**src/rtl/popcount_ternary_acc.sv**
```systemverilog
// Ternary-neuron accumulator built around popcount.
//
// Each beat carries two N-bit vectors. Bits in input_a have weight +1 and
// bits in input_b have weight -1. The signed difference of their popcounts
// is summed over BEATS beats. The frame sum and a threshold activation bit
// are then presented on the output side.
//
// Flow control:
//   A transfer happens on a rising edge where valid and ready are both high.
//   valid never waits for ready. Once out_valid is raised, out_sum and
//   out_act are held stable until the transfer completes.
//   in_ready depends combinationally on frame_clr, out_valid and out_ready.
//   It never depends on in_valid, so upstream may use it freely.
module popcount_ternary_acc #(
  parameter int N      = 23,
  parameter int BEATS  = 4,
  parameter int THRESH = 0,
  localparam int CW    = $clog2(N + 1),
  localparam int AW    = $clog2(N * BEATS + 1) + 1
) (
  input  logic                 clk,
  input  logic                 rst_n,
  input  logic [N-1:0]         input_a,
  input  logic [N-1:0]         input_b,
  input  logic                 in_valid,
  output logic                 in_ready,
  input  logic                 frame_clr,
  output logic signed [AW-1:0] out_sum,
  output logic                 out_act,
  output logic                 out_valid,
  input  logic                 out_ready
);

  // When BEATS is 1, keep the counter one bit wide so the index never
  // collapses to zero width. Its only legal value is then 0.
  localparam int CNTW = (BEATS > 1) ? $clog2(BEATS) : 1;
  localparam logic [CNTW-1:0] LAST_BEAT = CNTW'(BEATS - 1);

  // Exact popcount as a ripple of adds. Synthesis rebuilds it as an adder tree.
  function automatic logic [CW-1:0] popcount(input logic [N-1:0] v);
    logic [CW-1:0] c;
    c = '0;
    for (int i = 0; i < N; i++) begin
      c = c + CW'(v[i]);
    end
    return c;
  endfunction

  logic [CW-1:0]        pa;
  logic [CW-1:0]        pb;
  logic signed [AW-1:0] diff;
  logic signed [AW-1:0] acc;
  logic signed [AW-1:0] sum_next;
  logic [CNTW-1:0]      cnt;
  logic                 accept;
  logic                 last_beat;

  assign pa = popcount(input_a);
  assign pb = popcount(input_b);

  // Zero-extend both counts before subtracting. AW is always wider than CW,
  // so the subtraction cannot wrap.
  assign diff     = $signed({{(AW-CW){1'b0}}, pa}) - $signed({{(AW-CW){1'b0}}, pb});
  assign sum_next = acc + diff;

  // A held, unconsumed result stalls the input side. An abort stalls it for one cycle.
  assign in_ready  = !frame_clr && (!out_valid || out_ready);
  assign accept    = in_valid && in_ready;
  assign last_beat = (cnt == LAST_BEAT);

  // Partial-frame accumulator and beat counter. Both are cleared by abort and by the last beat.
  always_ff @(posedge clk) begin
    if (!rst_n) begin
      acc <= '0;
      cnt <= '0;
    end else if (frame_clr) begin
      acc <= '0;
      cnt <= '0;
    end else if (accept) begin
      if (last_beat) begin
        acc <= '0;
        cnt <= '0;
      end else begin
        acc <= sum_next;
        cnt <= cnt + CNTW'(1);
      end
    end
  end

  // Result register. A new result may replace one that is being consumed in the same cycle.
  always_ff @(posedge clk) begin
    if (!rst_n) begin
      out_sum   <= '0;
      out_act   <= 1'b0;
      out_valid <= 1'b0;
    end else if (accept && last_beat) begin
      out_sum   <= sum_next;
      out_act   <= (int'(sum_next) >= THRESH);
      out_valid <= 1'b1;
    end else if (out_valid && out_ready) begin
      out_valid <= 1'b0;
    end
  end

endmodule

```
**config.mk**
```make
export PLATFORM = ihp-sg13g2
export DESIGN_NAME = popcount_ternary_acc
export DESIGN_NICKNAME = d
export VERILOG_FILES = /design/src/rtl/popcount_ternary_acc.sv
export SDC_FILE = /design/constraint.sdc
export NUM_CORES = 1
export LEC_CHECK = 0
export BUFFER_PORTS_ARGS = -buffer_cell sg13g2_buf_4
export CORE_MARGIN = 20
export CORE_UTILIZATION = 25
export CTS_CLUSTER_DIAMETER = 30
export DETAILED_ROUTE_END_ITERATION = 10
export MAX_ROUTING_LAYER = Metal4
export RECOVER_POWER = 25
export SYNTH_ARGS = -nofsm -noshare
export SYNTH_HDL_FRONTEND = slang
export SYNTH_SLANG_ARGS = --single-unit
```
**constraint.sdc**
```tcl
create_clock -name clk -period 4.1 [get_ports clk]
set_clock_uncertainty 0.05 [all_clocks]
set_input_delay 0.82 -clock clk [delete_from_list [all_inputs] [get_ports clk]]
set_output_delay 0.82 -clock clk [all_outputs]
set_load 0.1 [all_outputs]
```
# ---- Yosys cells after proc, flatten, opt, wreduce, memory -nomap -nowiden
# Index checks and enable logic that the tools add are counted.
dict set report totals {
  inputBits 51
  output_inout_bits 11
  ff_bits 20
  word_cells 68
}
dict set report classes {
  n_eq_ne 1
  n_addsub 47
  n_reduce_logical 9
  bitwise 1
  n_mux 4
  n_lt_le_gt_ge 1
}
# operator count
set ops {}
lappend ops {{adder 5 x 1 -> 5 bit} 36}
lappend ops {{adder 4 x 1 -> 5 bit} 2}
lappend ops {{adder 3 x 1 -> 4 bit} 2}
lappend ops {{adder 8 x 6 -> 8 bit} 1}
lappend ops {{>= comparator 8 x 1 -> 1 bit, second input constant} 1}
lappend ops {{2-to-1 mux 8 bit} 1}
lappend ops {{adder 2 x 1 -> 3 bit} 2}
lappend ops {{subtractor 5 x 5 -> 6 bit} 1}
lappend ops {{adder 1 x 1 -> 2 bit} 2}
lappend ops {{logical AND 1 bit} 4}
lappend ops {{adder 2 x 1 -> 2 bit, second input constant} 1}
lappend ops {{== test 2 bit, second input constant} 1}
lappend ops {{zero test 1 bit} 2}
lappend ops {{2-to-1 mux 1 bit} 2}
lappend ops {{2-to-1 mux 2 bit} 1}
lappend ops {{nonzero test 2 bit} 1}
lappend ops {{OR reduction 2 bit} 1}
lappend ops {{logical OR 1 bit} 1}
lappend ops {{inverter 1 bit} 1}

# ---- Longest topological paths before layout
# Gate-level depths: netlist of run 1.
dict set report logic_depth {
  word_depth 25
  ltp_mapped 24
  mapped_depth_nobuf 19
}

# ---- Worst setup path after synthesis of run 1
# Ideal clock, no wire load.
dict set report synth_timing {
  kind {in2reg}
  start {input port input_a[13]}
  end {register out_act}
  setup_ps 129
  slack_ps 44
  stages 22
  arrival_time_ps 3877
  cell_sequence {xnor2_1 xnor2_1 xnor2_1 a21o_2 and4_1 or3_1 buf_4 nand3_1 buf_4 a21oi_2 xor2_1 xor2_1 xnor2_1 xnor2_1 mux2_2 and2_1 a221oi_1 o21ai_1 buf_4 a21o_2 and4_1 nor3_2}
}
dict set report synth_via {
  elab_chain_cells 13
}
# item line_no
set synth_rtl {}
lappend synth_rtl {{start: declaration} 23} ;# input logic [N-1:0] input_a,
lappend synth_rtl {{adder 5 x 1 -> 5 bit (10 in series)} 44} ;# c = c + CW'(v[i]);
lappend synth_rtl {{subtractor 5 x 5 -> 6 bit} 63} ;# assign diff = $signed({{(AW-CW){1'b0}}, pa}) - $signed({{(AW-CW){1'b0}}, pb});
lappend synth_rtl {{adder 8 x 6 -> 8 bit} 64} ;# assign sum_next = acc + diff;
lappend synth_rtl {{>= comparator 8 x 1 -> 1 bit} 98} ;# out_act <= (int'(sum_next) >= THRESH);
lappend synth_rtl {{end signal: assignment} 98}
lappend synth_rtl {{end: declaration} 29} ;# output logic out_act,
# Every way passes these cells.
# A chain may end at the register's enable or synchronous reset.

# ---- Final worst setup path of run 1
dict set report layout_timing {
  start {input port input_a[13]}
  end {register acc[7]}
}
dict set report layout_via {
  elab_chain_cells 13
}
# item line_no
set layout_rtl {}
lappend layout_rtl {{adder 5 x 1 -> 5 bit (10 in series)} 44}
lappend layout_rtl {{subtractor 5 x 5 -> 6 bit} 63}
lappend layout_rtl {{adder 8 x 6 -> 8 bit} 64}
lappend layout_rtl {{2-to-1 mux 8 bit} 80} ;# if (last_beat) begin
lappend layout_rtl {{end signal: assignment} 84} ;# acc <= sum_next;
lappend layout_rtl {{end: declaration} 52} ;# logic signed [AW-1:0] acc;
# Every way passes these cells.

==> results.json, run 1 <==
{
  "total_global_route_track_usage_pct": 5.78,
  "finalHoldViolCount": 0,
  "tritoncts": "done",
  "synth_seq_area_share_pct": 15.0,
  "top_level_ports": 62,
  "antennaDiodeCount": 0,
  "clock_tree.htree_level_count": 2,
  "first_global_vias": 4051,
  "max_cap_viol_count": 0,
  "wp_data_required_ns": 4.06,
  "count_of_port_buffers_added_during_placement": 61,
  "placementRows": 42,
  "layout_commonest_cell": "buf_1",
  "cp-start-kind": "input pin",
  "slew_viol_final": 0,
  "ys.warnings.count": 1,
  "initial_utilization_pct": 25.5,
  "report.final.setup_viol": 0,
  "clock.fmax_mhz": 250,
  "detail_route_metal4_wl_um": 318,
  "final_critical_path_time_including_i_o_delays_and_setup_ns": 4.00,
  "synthTopCellsByArea": "dfrbpq_1, xnor2_1, a21oi_1, nand2_1, o21ai_1",
  "grt_remaining_overflow": 0,
  "drt-total-wl_um": 13300,
  "yosys.area.top_type_share_pct": 15.0,
  "layout_common_cells": "buf_1, xnor2_1, nand2_1, buf_4, a21oi_1",
  "drt.antenna.violating_nets": 0,
  "cts_inserted_buffers": 5,
  "post_drt_via_cell_ratio": 5.63,
  "ys_seq_elements": 20,
  "final_nets": 789,
  "wl_metal2_um": 7290,
  "worst-setup-path-type": "in2reg",
  "min_path_type": "reg2reg",
  "taps": 0,
  "post_cts_hold_buffer_count": 0,
  "drc_errors": 0,
  "dpl_worst_slack_ns": -0.103,
  "dp_hpwl_um": 11100,
  "yosysTopAreaCell": "dfrbpq_1",
  "core_um2": 25600,
  "vias": 4145,
  "slew_headroom_pct": 83.2,
  "netlist_area_um2": 6540,
  "wl_metal3_um": 5710,
  "violation_count_after_the_first_detailed_route_iteration": 186,
  "unrepaired_setup_endpoints_after_global_routing": "true",
  "drive_gt1_share_pct": 14.4,
  "floorplan.die.width_um": 202,
  "crit_path_end_kind": "flop",
  "insertion_delay_ns": 0.14,
  "fin_ws_ns": 0.100,
  "timing_worst_slew_pin_value_ns": 0.421,
  "buffer_depth_of_the_longest_clock_path": 2,
  "critPathMaxFanout": 8,
  "gpl.final_weighted_congestion": 0.660,
  "synth.avg_cell_area_um2": 11.7,
  "drt-wirelength-per-cell_um": 18.1,
  "grt_first_pass_wirelength_um": 21700,
  "clock_transition_at_the_registers_of_the_reported_paths_ns": 0.03,
  "pin_count_of_the_biggest_net_entering_global_routing": 9,
  "crit_arrival_ns": 3.95,
  "synthCells": 560,
  "antenna_found_initial": 0,
  "run_status": "finished clean",
  "die_area_um2": 40700,
  "floorplan.die.height_um": 202,
  "nFillCells": 1779,
  "cts.sink_count": 20,
  "layout-area-overhead-vs-synth_pct": 29.7,
  "drt_pre_antenna_iters": 4,
  "timing.final.crit_share_pct": 97.6,
  "number_of_max_fanout_violations_in_the_final_report": 0,
  "synth_cell_types": 37,
  "postSynth.topFlopCell": "dfrbpq_1",
  "ctsRootBufferMaster": "buf_8"
}
[layer usage]
layer	global-route usage, %	part of all wire (%)	vias up
Metal5	-	0	-
Metal4	0	2.4	0
Metal3	6.89	43	66
Metal2	10.1	55	1751
Metal1	-	-	2328
[what timing repair did]
action / 4_1_cts / 5_1_grt
resized for setup: 0 / 30
setup buffers: 0 / 22
setup endpoints to repair: 0 / 9
[cell usage after synthesis (8+ instances only)]
cell      count
nand2_1      57
xnor2_1      57
a21oi_1      56
o21ai_1      41
nor2_1       38
nand3_1      29
buf_1        25
nor3_1       25
a21o_1       23
and2_1       22
dfrbpq_1     20
xor2_1       20
inv_1        15
a221oi_1     11
or2_1        11
a22oi_1       9
nor2b_1       9
or3_1         9
and3_1        8
and4_1        8
nand4_1       8
nor4_1        8
[metrics by stage]
step           instance area [um2]  TNS, ns  util [%]  cells  hold WS, ns
4_1_cts                       8160        0      31.9    715        0.253
3_3_place_gp                  8050   -0.296      31.4    710        0.243
5_1_grt                       8480    -1.43      33.1    736        0.257
2_1_floorplan                 6680        0         -    579        0.240
3_5_place_dp                  8050   -0.620      31.4    710        0.246
6_report                      8480        0      33.1    736        0.244
[logic make-up after synthesis]
group                     share of synthesized area, %
buffers and inverters                             5.66
other                                            0.111
muxes                                             1.97
DFF                                               15.0
AOI/OAI and AO/OA                                 22.7
xor gates and xnor gates                          17.1
and+or+nand+nor                                   37.4
[layout make-up]
class	instances	area [um2]	share of cell area, %
tie cells	20	145	1.71
clock buffers	5	118	1.39
flip-flops and latches	20	980	11.6
inverters	15	81.6	0.963
repair buffers	187	1870	22.1
multi-input cells	489	5280	62.3
[worst paths after layout]
check        slack [ns]                      end               startpoint  cells after the start
max                0.10      acc[7]$_SDFFE_PP0P_              input_a[13]                     28
min                0.24  out_sum[0]$_SDFFE_PN0P_  out_sum[0]$_SDFFE_PN0P_                      2
max reg2reg        2.59      acc[7]$_SDFFE_PP0P_      acc[2]$_SDFFE_PP0P_                     11
min reg2reg        0.24  out_sum[0]$_SDFFE_PN0P_  out_sum[0]$_SDFFE_PN0P_                      2
[state kept, by name, indices dropped and copies added (netlist names)]
| name | cells |
|---|---|
| cnt | 2 |
| acc | 8 |
| out_act | 1 |
| out_valid | 1 |
| out_sum | 8 |
[worst max-delay path, cell delays in order]
cell and delay [ns]:
buf_8 0.06, xnor2_1 0.11, xnor2_1 0.12, xnor2_1 0.12, buf_2 0.10, buf_1 0.07, or2_1 0.10, and4_1 0.10
o21ai_1 0.18, buf_1 0.13, nand3_1 0.12, nand4_1 0.09, buf_1 0.10, nand3_1 0.07, a221oi_1 0.17, buf_2 0.12
xnor2_1 0.09, buf_2 0.12, xnor2_1 0.14, mux2_2 0.22, and2_1 0.08, a221oi_1 0.17, o21ai_1 0.09, buf_4 0.11
buf_1 0.08, a21oi_2 0.09, nor3_2 0.05, nor4_2 0.11
Power of run 1 is not shown: default switching activity piles up to over one toggle a cycle in this logic, so the estimate is an artifact.
==> inputs of run 2 (changes only) <==
--- a/config.mk
+++ b/config.mk
@@ -11,7 +11,7 @@
 export CTS_CLUSTER_DIAMETER = 30
 export DETAILED_ROUTE_END_ITERATION = 10
 export MAX_ROUTING_LAYER = Metal4
-export RECOVER_POWER = 25
+export RECOVER_POWER = 50
 export SYNTH_ARGS = -nofsm -noshare
 export SYNTH_HDL_FRONTEND = slang
 export SYNTH_SLANG_ARGS = --single-unit
==> results.json, run 2 (synthesized netlist as in run 1, its figures left out) <==
{
  "run_status": "finished clean",
  "cts_inserted_buffers": 5,
  "critPathMaxFanout": 8,
  "pin_count_of_the_biggest_net_entering_global_routing": 9,
  "taps": 0,
  "timing_worst_slew_pin_value_ns": 0.429,
  "core_um2": 25600,
  "drt-total-wl_um": 13300,
  "timing.critical_path.from": "input_a[13]",
  "insertion_delay_ns": 0.14,
  "nFillCells": 1784,
  "whs_path_depth": 2,
  "detail_route_metal4_wl_um": 322,
  "gpl.final_weighted_congestion": 0.660,
  "violation_count_after_the_first_detailed_route_iteration": 182,
  "antenna_found_initial": 0,
  "hold_end": "out_sum[0]$_SDFFE_PN0P_",
  "first_global_vias": 4051,
  "dp_hpwl_um": 11100,
  "initial_utilization_pct": 25.5,
  "unrepaired_setup_endpoints_after_global_routing": "true",
  "tritoncts": "done",
  "drt-wirelength-per-cell_um": 18.1,
  "crit_path_end_kind": "flop",
  "ctsRootBufferMaster": "buf_8",
  "placementRows": 42,
  "wl_metal3_um": 5700,
  "slew_viol_final": 0,
  "hold_path.startpoint": "out_sum[0]$_SDFFE_PN0P_",
  "antennaDiodeCount": 0,
  "drc_errors": 0,
  "wp_data_required_ns": 4.06,
  "reg.largest.list": "acc: 8 flops, out_sum: 8 flops, cnt: 2 flops",
  "total_global_route_track_usage_pct": 5.78,
  "final_critical_path_time_including_i_o_delays_and_setup_ns": 4.00,
  "grt_remaining_overflow": 0,
  "cts.sink_count": 20,
  "critical_path.reg2reg.startpoint": "acc[2]$_SDFFE_PP0P_",
  "layout_commonest_cell": "buf_1",
  "layout_common_cells": "buf_1, xnor2_1, nand2_1, a21oi_1, buf_4",
  "layout-area-overhead-vs-synth_pct": 29.1,
  "buffer_depth_of_the_longest_clock_path": 2,
  "min_path_type": "reg2reg",
  "ff2ff_setup_slack_ns": 2.59,
  "floorplan.die.height_um": 202,
  "worst-setup-path-type": "in2reg",
  "crit_arrival_ns": 3.95,
  "max_cap_viol_count": 0,
  "die_area_um2": 40700,
  "grt_first_pass_wirelength_um": 21700,
  "clock_tree.htree_level_count": 2,
  "clock.fmax_mhz": 250,
  "drt_pre_antenna_iters": 4,
  "cp-start-kind": "input pin",
  "timing.final.crit_share_pct": 97.5,
  "floorplan.die.width_um": 202,
  "count_of_port_buffers_added_during_placement": 61,
  "number_of_max_fanout_violations_in_the_final_report": 0,
  "timing.rr.end": "acc[7]$_SDFFE_PP0P_",
  "clock_transition_at_the_registers_of_the_reported_paths_ns": 0.03,
  "wl_metal2_um": 7300,
  "finalHoldViolCount": 0,
  "ff2ff_path_depth": 11,
  "drt.antenna.violating_nets": 0,
  "drive_gt1_share_pct": 13.6,
  "top_level_ports": 62,
  "slew_headroom_pct": 82.9,
  "report.final.setup_viol": 0,
  "final_nets": 789,
  "vias": 4144,
  "post_route_hold_slack_ns": 0.244,
  "post_drt_via_cell_ratio": 5.63
}
==> run 2: cell types whose count changed in the layout (fill, tap and decap cells not counted) <==
cell           previous run  this run
dlygate4sd2_1             0         1
buf_4                    54        48
buf_1                   116       121
==> run 2: timing repair <==
action	in CTS	in global routing
hold endpoints to repair	0	0
gates resized for setup	0	30
endpoints found under the setup margin	0	9
hold buffers	0	0
setup buffers	0	22
==> run 2: layer usage <==
| layer | global-route usage (%) | vias up | share of wire [%] |
|---|---|---|---|
| Metal5 | - | - | 0 |
| Metal4 | 0 | 0 | 2.4 |
| Metal3 | 6.89 | 68 | 43 |
| Metal2 | 10.1 | 1748 | 55 |
| Metal1 | - | 2328 | - |
==> run 2: stage by stage <==
stage          utilization [%]  std cells  setup TNS (ns)  cell area (um2)  worst slack [ns]
2_1_floorplan                -        579               0             6680            0.0443
3_3_place_gp              31.4        710          -0.296             8050           -0.0646
3_5_place_dp              31.4        710          -0.620             8050            -0.103
4_1_cts                   31.9        715               0             8160            0.0299
5_1_grt                   33.0        736           -1.43             8440            -0.184
6_report                  33.0        736               0             8440             0.101
==> run 2: cell type report <==
class | instances | area [um2] | share of cell area (%)
multi-input cells | 489 | 5280 | 62.5
repair buffers | 187 | 1840 | 21.8
flip-flops and latches | 20 | 980 | 11.6
tie cells | 20 | 145 | 1.72
clock buffers | 5 | 118 | 1.40
inverters | 15 | 81.6 | 0.967
==> run 2: worst max-delay path by stage <==
stage	cells after the start	slack, ns	to
finish	28	0.10	acc[7]$_SDFFE_PP0P_
detailed placement	23	-0.10	out_act$_SDFFE_PN0P_
global placement	24	-0.06	out_sum[6]$_SDFFE_PN0P_
CTS	23	0.03	out_act$_SDFFE_PN0P_
global route	27	-0.18	acc[4]$_SDFFE_PP0P_
floorplan	22	0.04	out_act$_SDFFE_PN0P_
==> run 2: critical path, cell delays in order <==
cell and delay [ns]:
buf_8 0.06, xnor2_1 0.11, xnor2_1 0.12, xnor2_1 0.12, buf_2 0.10, buf_1 0.07, or2_1 0.10, and4_1 0.10
o21ai_1 0.18, buf_1 0.13, nand3_1 0.12, nand4_1 0.09, buf_1 0.10, nand3_1 0.07, a221oi_1 0.17, buf_2 0.12
xnor2_1 0.09, buf_2 0.12, xnor2_1 0.14, mux2_2 0.22, and2_1 0.08, a221oi_1 0.17, o21ai_1 0.09, buf_4 0.11
buf_1 0.08, a21oi_2 0.09, nor3_2 0.05, nor4_2 0.11
Power of run 2 is left out for the same reason.
==> inputs of run 3 (changes only) <==
--- a/config.mk
+++ b/config.mk
@@ -6,11 +6,9 @@
 export NUM_CORES = 1
 export LEC_CHECK = 0
 export BUFFER_PORTS_ARGS = -buffer_cell sg13g2_buf_4
-export CORE_MARGIN = 20
 export CORE_UTILIZATION = 25
 export CTS_CLUSTER_DIAMETER = 30
 export DETAILED_ROUTE_END_ITERATION = 10
-export MAX_ROUTING_LAYER = Metal4
 export RECOVER_POWER = 50
 export SYNTH_ARGS = -nofsm -noshare
 export SYNTH_HDL_FRONTEND = slang
==> results.json, run 3 (synthesized netlist as in run 1, its figures left out) <==
{
  "run_status": "finished clean",
  "total_global_route_track_usage_pct": 4.43,
  "drt-total-wl_um": 13100,
  "max_cap_viol_count": 0,
  "wp_data_required_ns": 4.06,
  "floorplan.die.width_um": 197,
  "floorplan.die.height_um": 197,
  "pwr-share-clk_pct": 4.6,
  "clock.fmax_mhz": 247,
  "worst-setup-path-type": "in2reg",
  "critPathMostFrequentCell": "buf_1",
  "violation_count_after_the_first_detailed_route_iteration": 244,
  "switching_power_mw": 1.42,
  "ctsRootBufferMaster": "buf_8",
  "placementRows": 42,
  "clock_transition_at_the_registers_of_the_reported_paths_ns": 0.03,
  "dp_hpwl_um": 11000,
  "taps": 0,
  "timing.final.crit_share_pct": 98.6,
  "buffer_depth_of_the_longest_clock_path": 2,
  "final_critical_path_time_including_i_o_delays_and_setup_ns": 4.04,
  "vias": 4060,
  "internal_power_mw": 1.69,
  "power_density_nw_per_um2": 371,
  "pin_count_of_the_biggest_net_entering_global_routing": 9,
  "power_frac_seq_pct": 10.4,
  "cpMaxStageDelayCell": "mux2_2",
  "max-vdd-ir-drop_mv": 9.08,
  "count_of_port_buffers_added_during_placement": 61,
  "setup-tns-final_ns": 0,
  "drc_errors": 0,
  "combinationalPowerShare_pct": 85.1,
  "crit_arrival_ns": 4.00,
  "drt_pre_antenna_iters": 4,
  "layout.core_utilization_pct": 32.7,
  "post_route_hold_slack_ns": 0.237,
  "first_global_vias": 4061,
  "insertion_delay_ns": 0.14,
  "layout-area-overhead-vs-synth_pct": 27.9,
  "finalHoldViolCount": 0,
  "report.final.setup_viol": 0,
  "total_power_mw": 3.11,
  "tritoncts": "done",
  "grt_remaining_overflow": 0,
  "post_drt_via_cell_ratio": 5.55,
  "reg.largest.list": "acc: 8 flops, out_sum: 8 flops, cnt: 2 flops",
  "layout_common_cells": "buf_1, xnor2_1, nand2_1, a21oi_1, buf_4",
  "die_area_um2": 38700,
  "cts_inserted_buffers": 5,
  "area_of_all_placed_cells_without_fillers_um2": 8370,
  "drt.antenna.violating_nets": 0,
  "slew_headroom_pct": 83.1,
  "antenna_found_initial": 0,
  "clock_tree.htree_level_count": 2,
  "total_leakage_power_nw": 1100,
  "grt_first_pass_wirelength_um": 21800,
  "core_um2": 25600,
  "unrepaired_setup_endpoints_after_global_routing": "true",
  "min_path_type": "reg2reg",
  "number_of_max_fanout_violations_in_the_final_report": 0,
  "crit_path_max_incr_delay_ns": 0.22,
  "timing_worst_slew_pin_value_ns": 0.425,
  "crit_path_end_kind": "flop",
  "post_cts_hold_buffer_count": 0,
  "cts.sink_count": 20,
  "antennaDiodeCount": 0,
  "slew_viol_final": 0,
  "layout_commonest_cell": "buf_1",
  "initial_utilization_pct": 25.5,
  "top_level_ports": 62,
  "switching_share_pct": 45.6,
  "gpl.final_weighted_congestion": 0.514,
  "drt-wirelength-per-cell_um": 17.9,
  "placed_cell_area_um2": 8010,
  "final_nets": 785,
  "cp-start-kind": "input pin",
  "drive_gt1_share_pct": 12.3,
  "critPathMaxFanout": 8
}
## run 3: changes by cell type in the layout (fill, tap and decap cells not counted), sizes merged
cell  delta
buf      -4
## run 3: path summary, 6_finish.rpt
check	depth (start not counted)	slack [ns]	to	from
worst max-delay path	26	0.06	acc[5]$_SDFFE_PP0P_	input_a[5]
worst min-delay path	2	0.24	out_sum[0]$_SDFFE_PN0P_	out_sum[0]$_SDFFE_PN0P_
worst max register to register	11	2.58	acc[5]$_SDFFE_PP0P_	acc[2]$_SDFFE_PP0P_
worst min register to register	2	0.24	out_sum[0]$_SDFFE_PN0P_	out_sum[0]$_SDFFE_PN0P_
## run 3: what timing repair did
action	CTS	global route
resized for setup	0	16
setup buffers	0	23
setup endpoints to repair	0	11
## run 3: power by group through the flow
stage	Combinational, mW	Clock [mW]	Sequential (mW)
final	2.64	0.142	0.322
after detailed placement	2.42	0	0.324
after global placement	2.41	0	0.323
after floorplan	1.84	0	0.315
after global routing	2.95	0.151	0.325
after CTS	2.43	0.144	0.322
## run 3: metal layers
layer | GRT usage [%] | vias to the layer above | wire length (um)
Metal1 | - | 2314 | -
Metal2 | 10.9 | 1695 | 7220
Metal3 | 7.13 | 51 | 5650
Metal4 | 0.0802 | 0 | 255
Metal5 | 0 | - | 0
## run 3: final cells by class
type                       count  area [um2]
clock buffer                   5         118
sequential                    20         980
inverter                      15        81.6
tie                           20         145
timing repair buffer         183        1800
multi-input combinational    489        5240
fill                        1796       17200
## run 3: worst max-delay path: cells and delay by family
kind / cells / cell delay, ns
AOI/OAI and AO/OA: 8 / 1.02
xor gates and xnor gates: 4 / 0.48
buffers and inverters: 7 / 0.69
muxes: 1 / 0.22
and+or+nand+nor: 6 / 0.76
## run 3: through the flow
step	cells	setup WS, ns
3_3_place_gp	704	-0.0464
5_1_grt	732	-0.261
3_5_place_dp	704	-0.121
4_1_cts	709	0.0175
6_report	732	0.0587
2_1_floorplan	579	0.0443
Power figures use the tool's default switching activity.
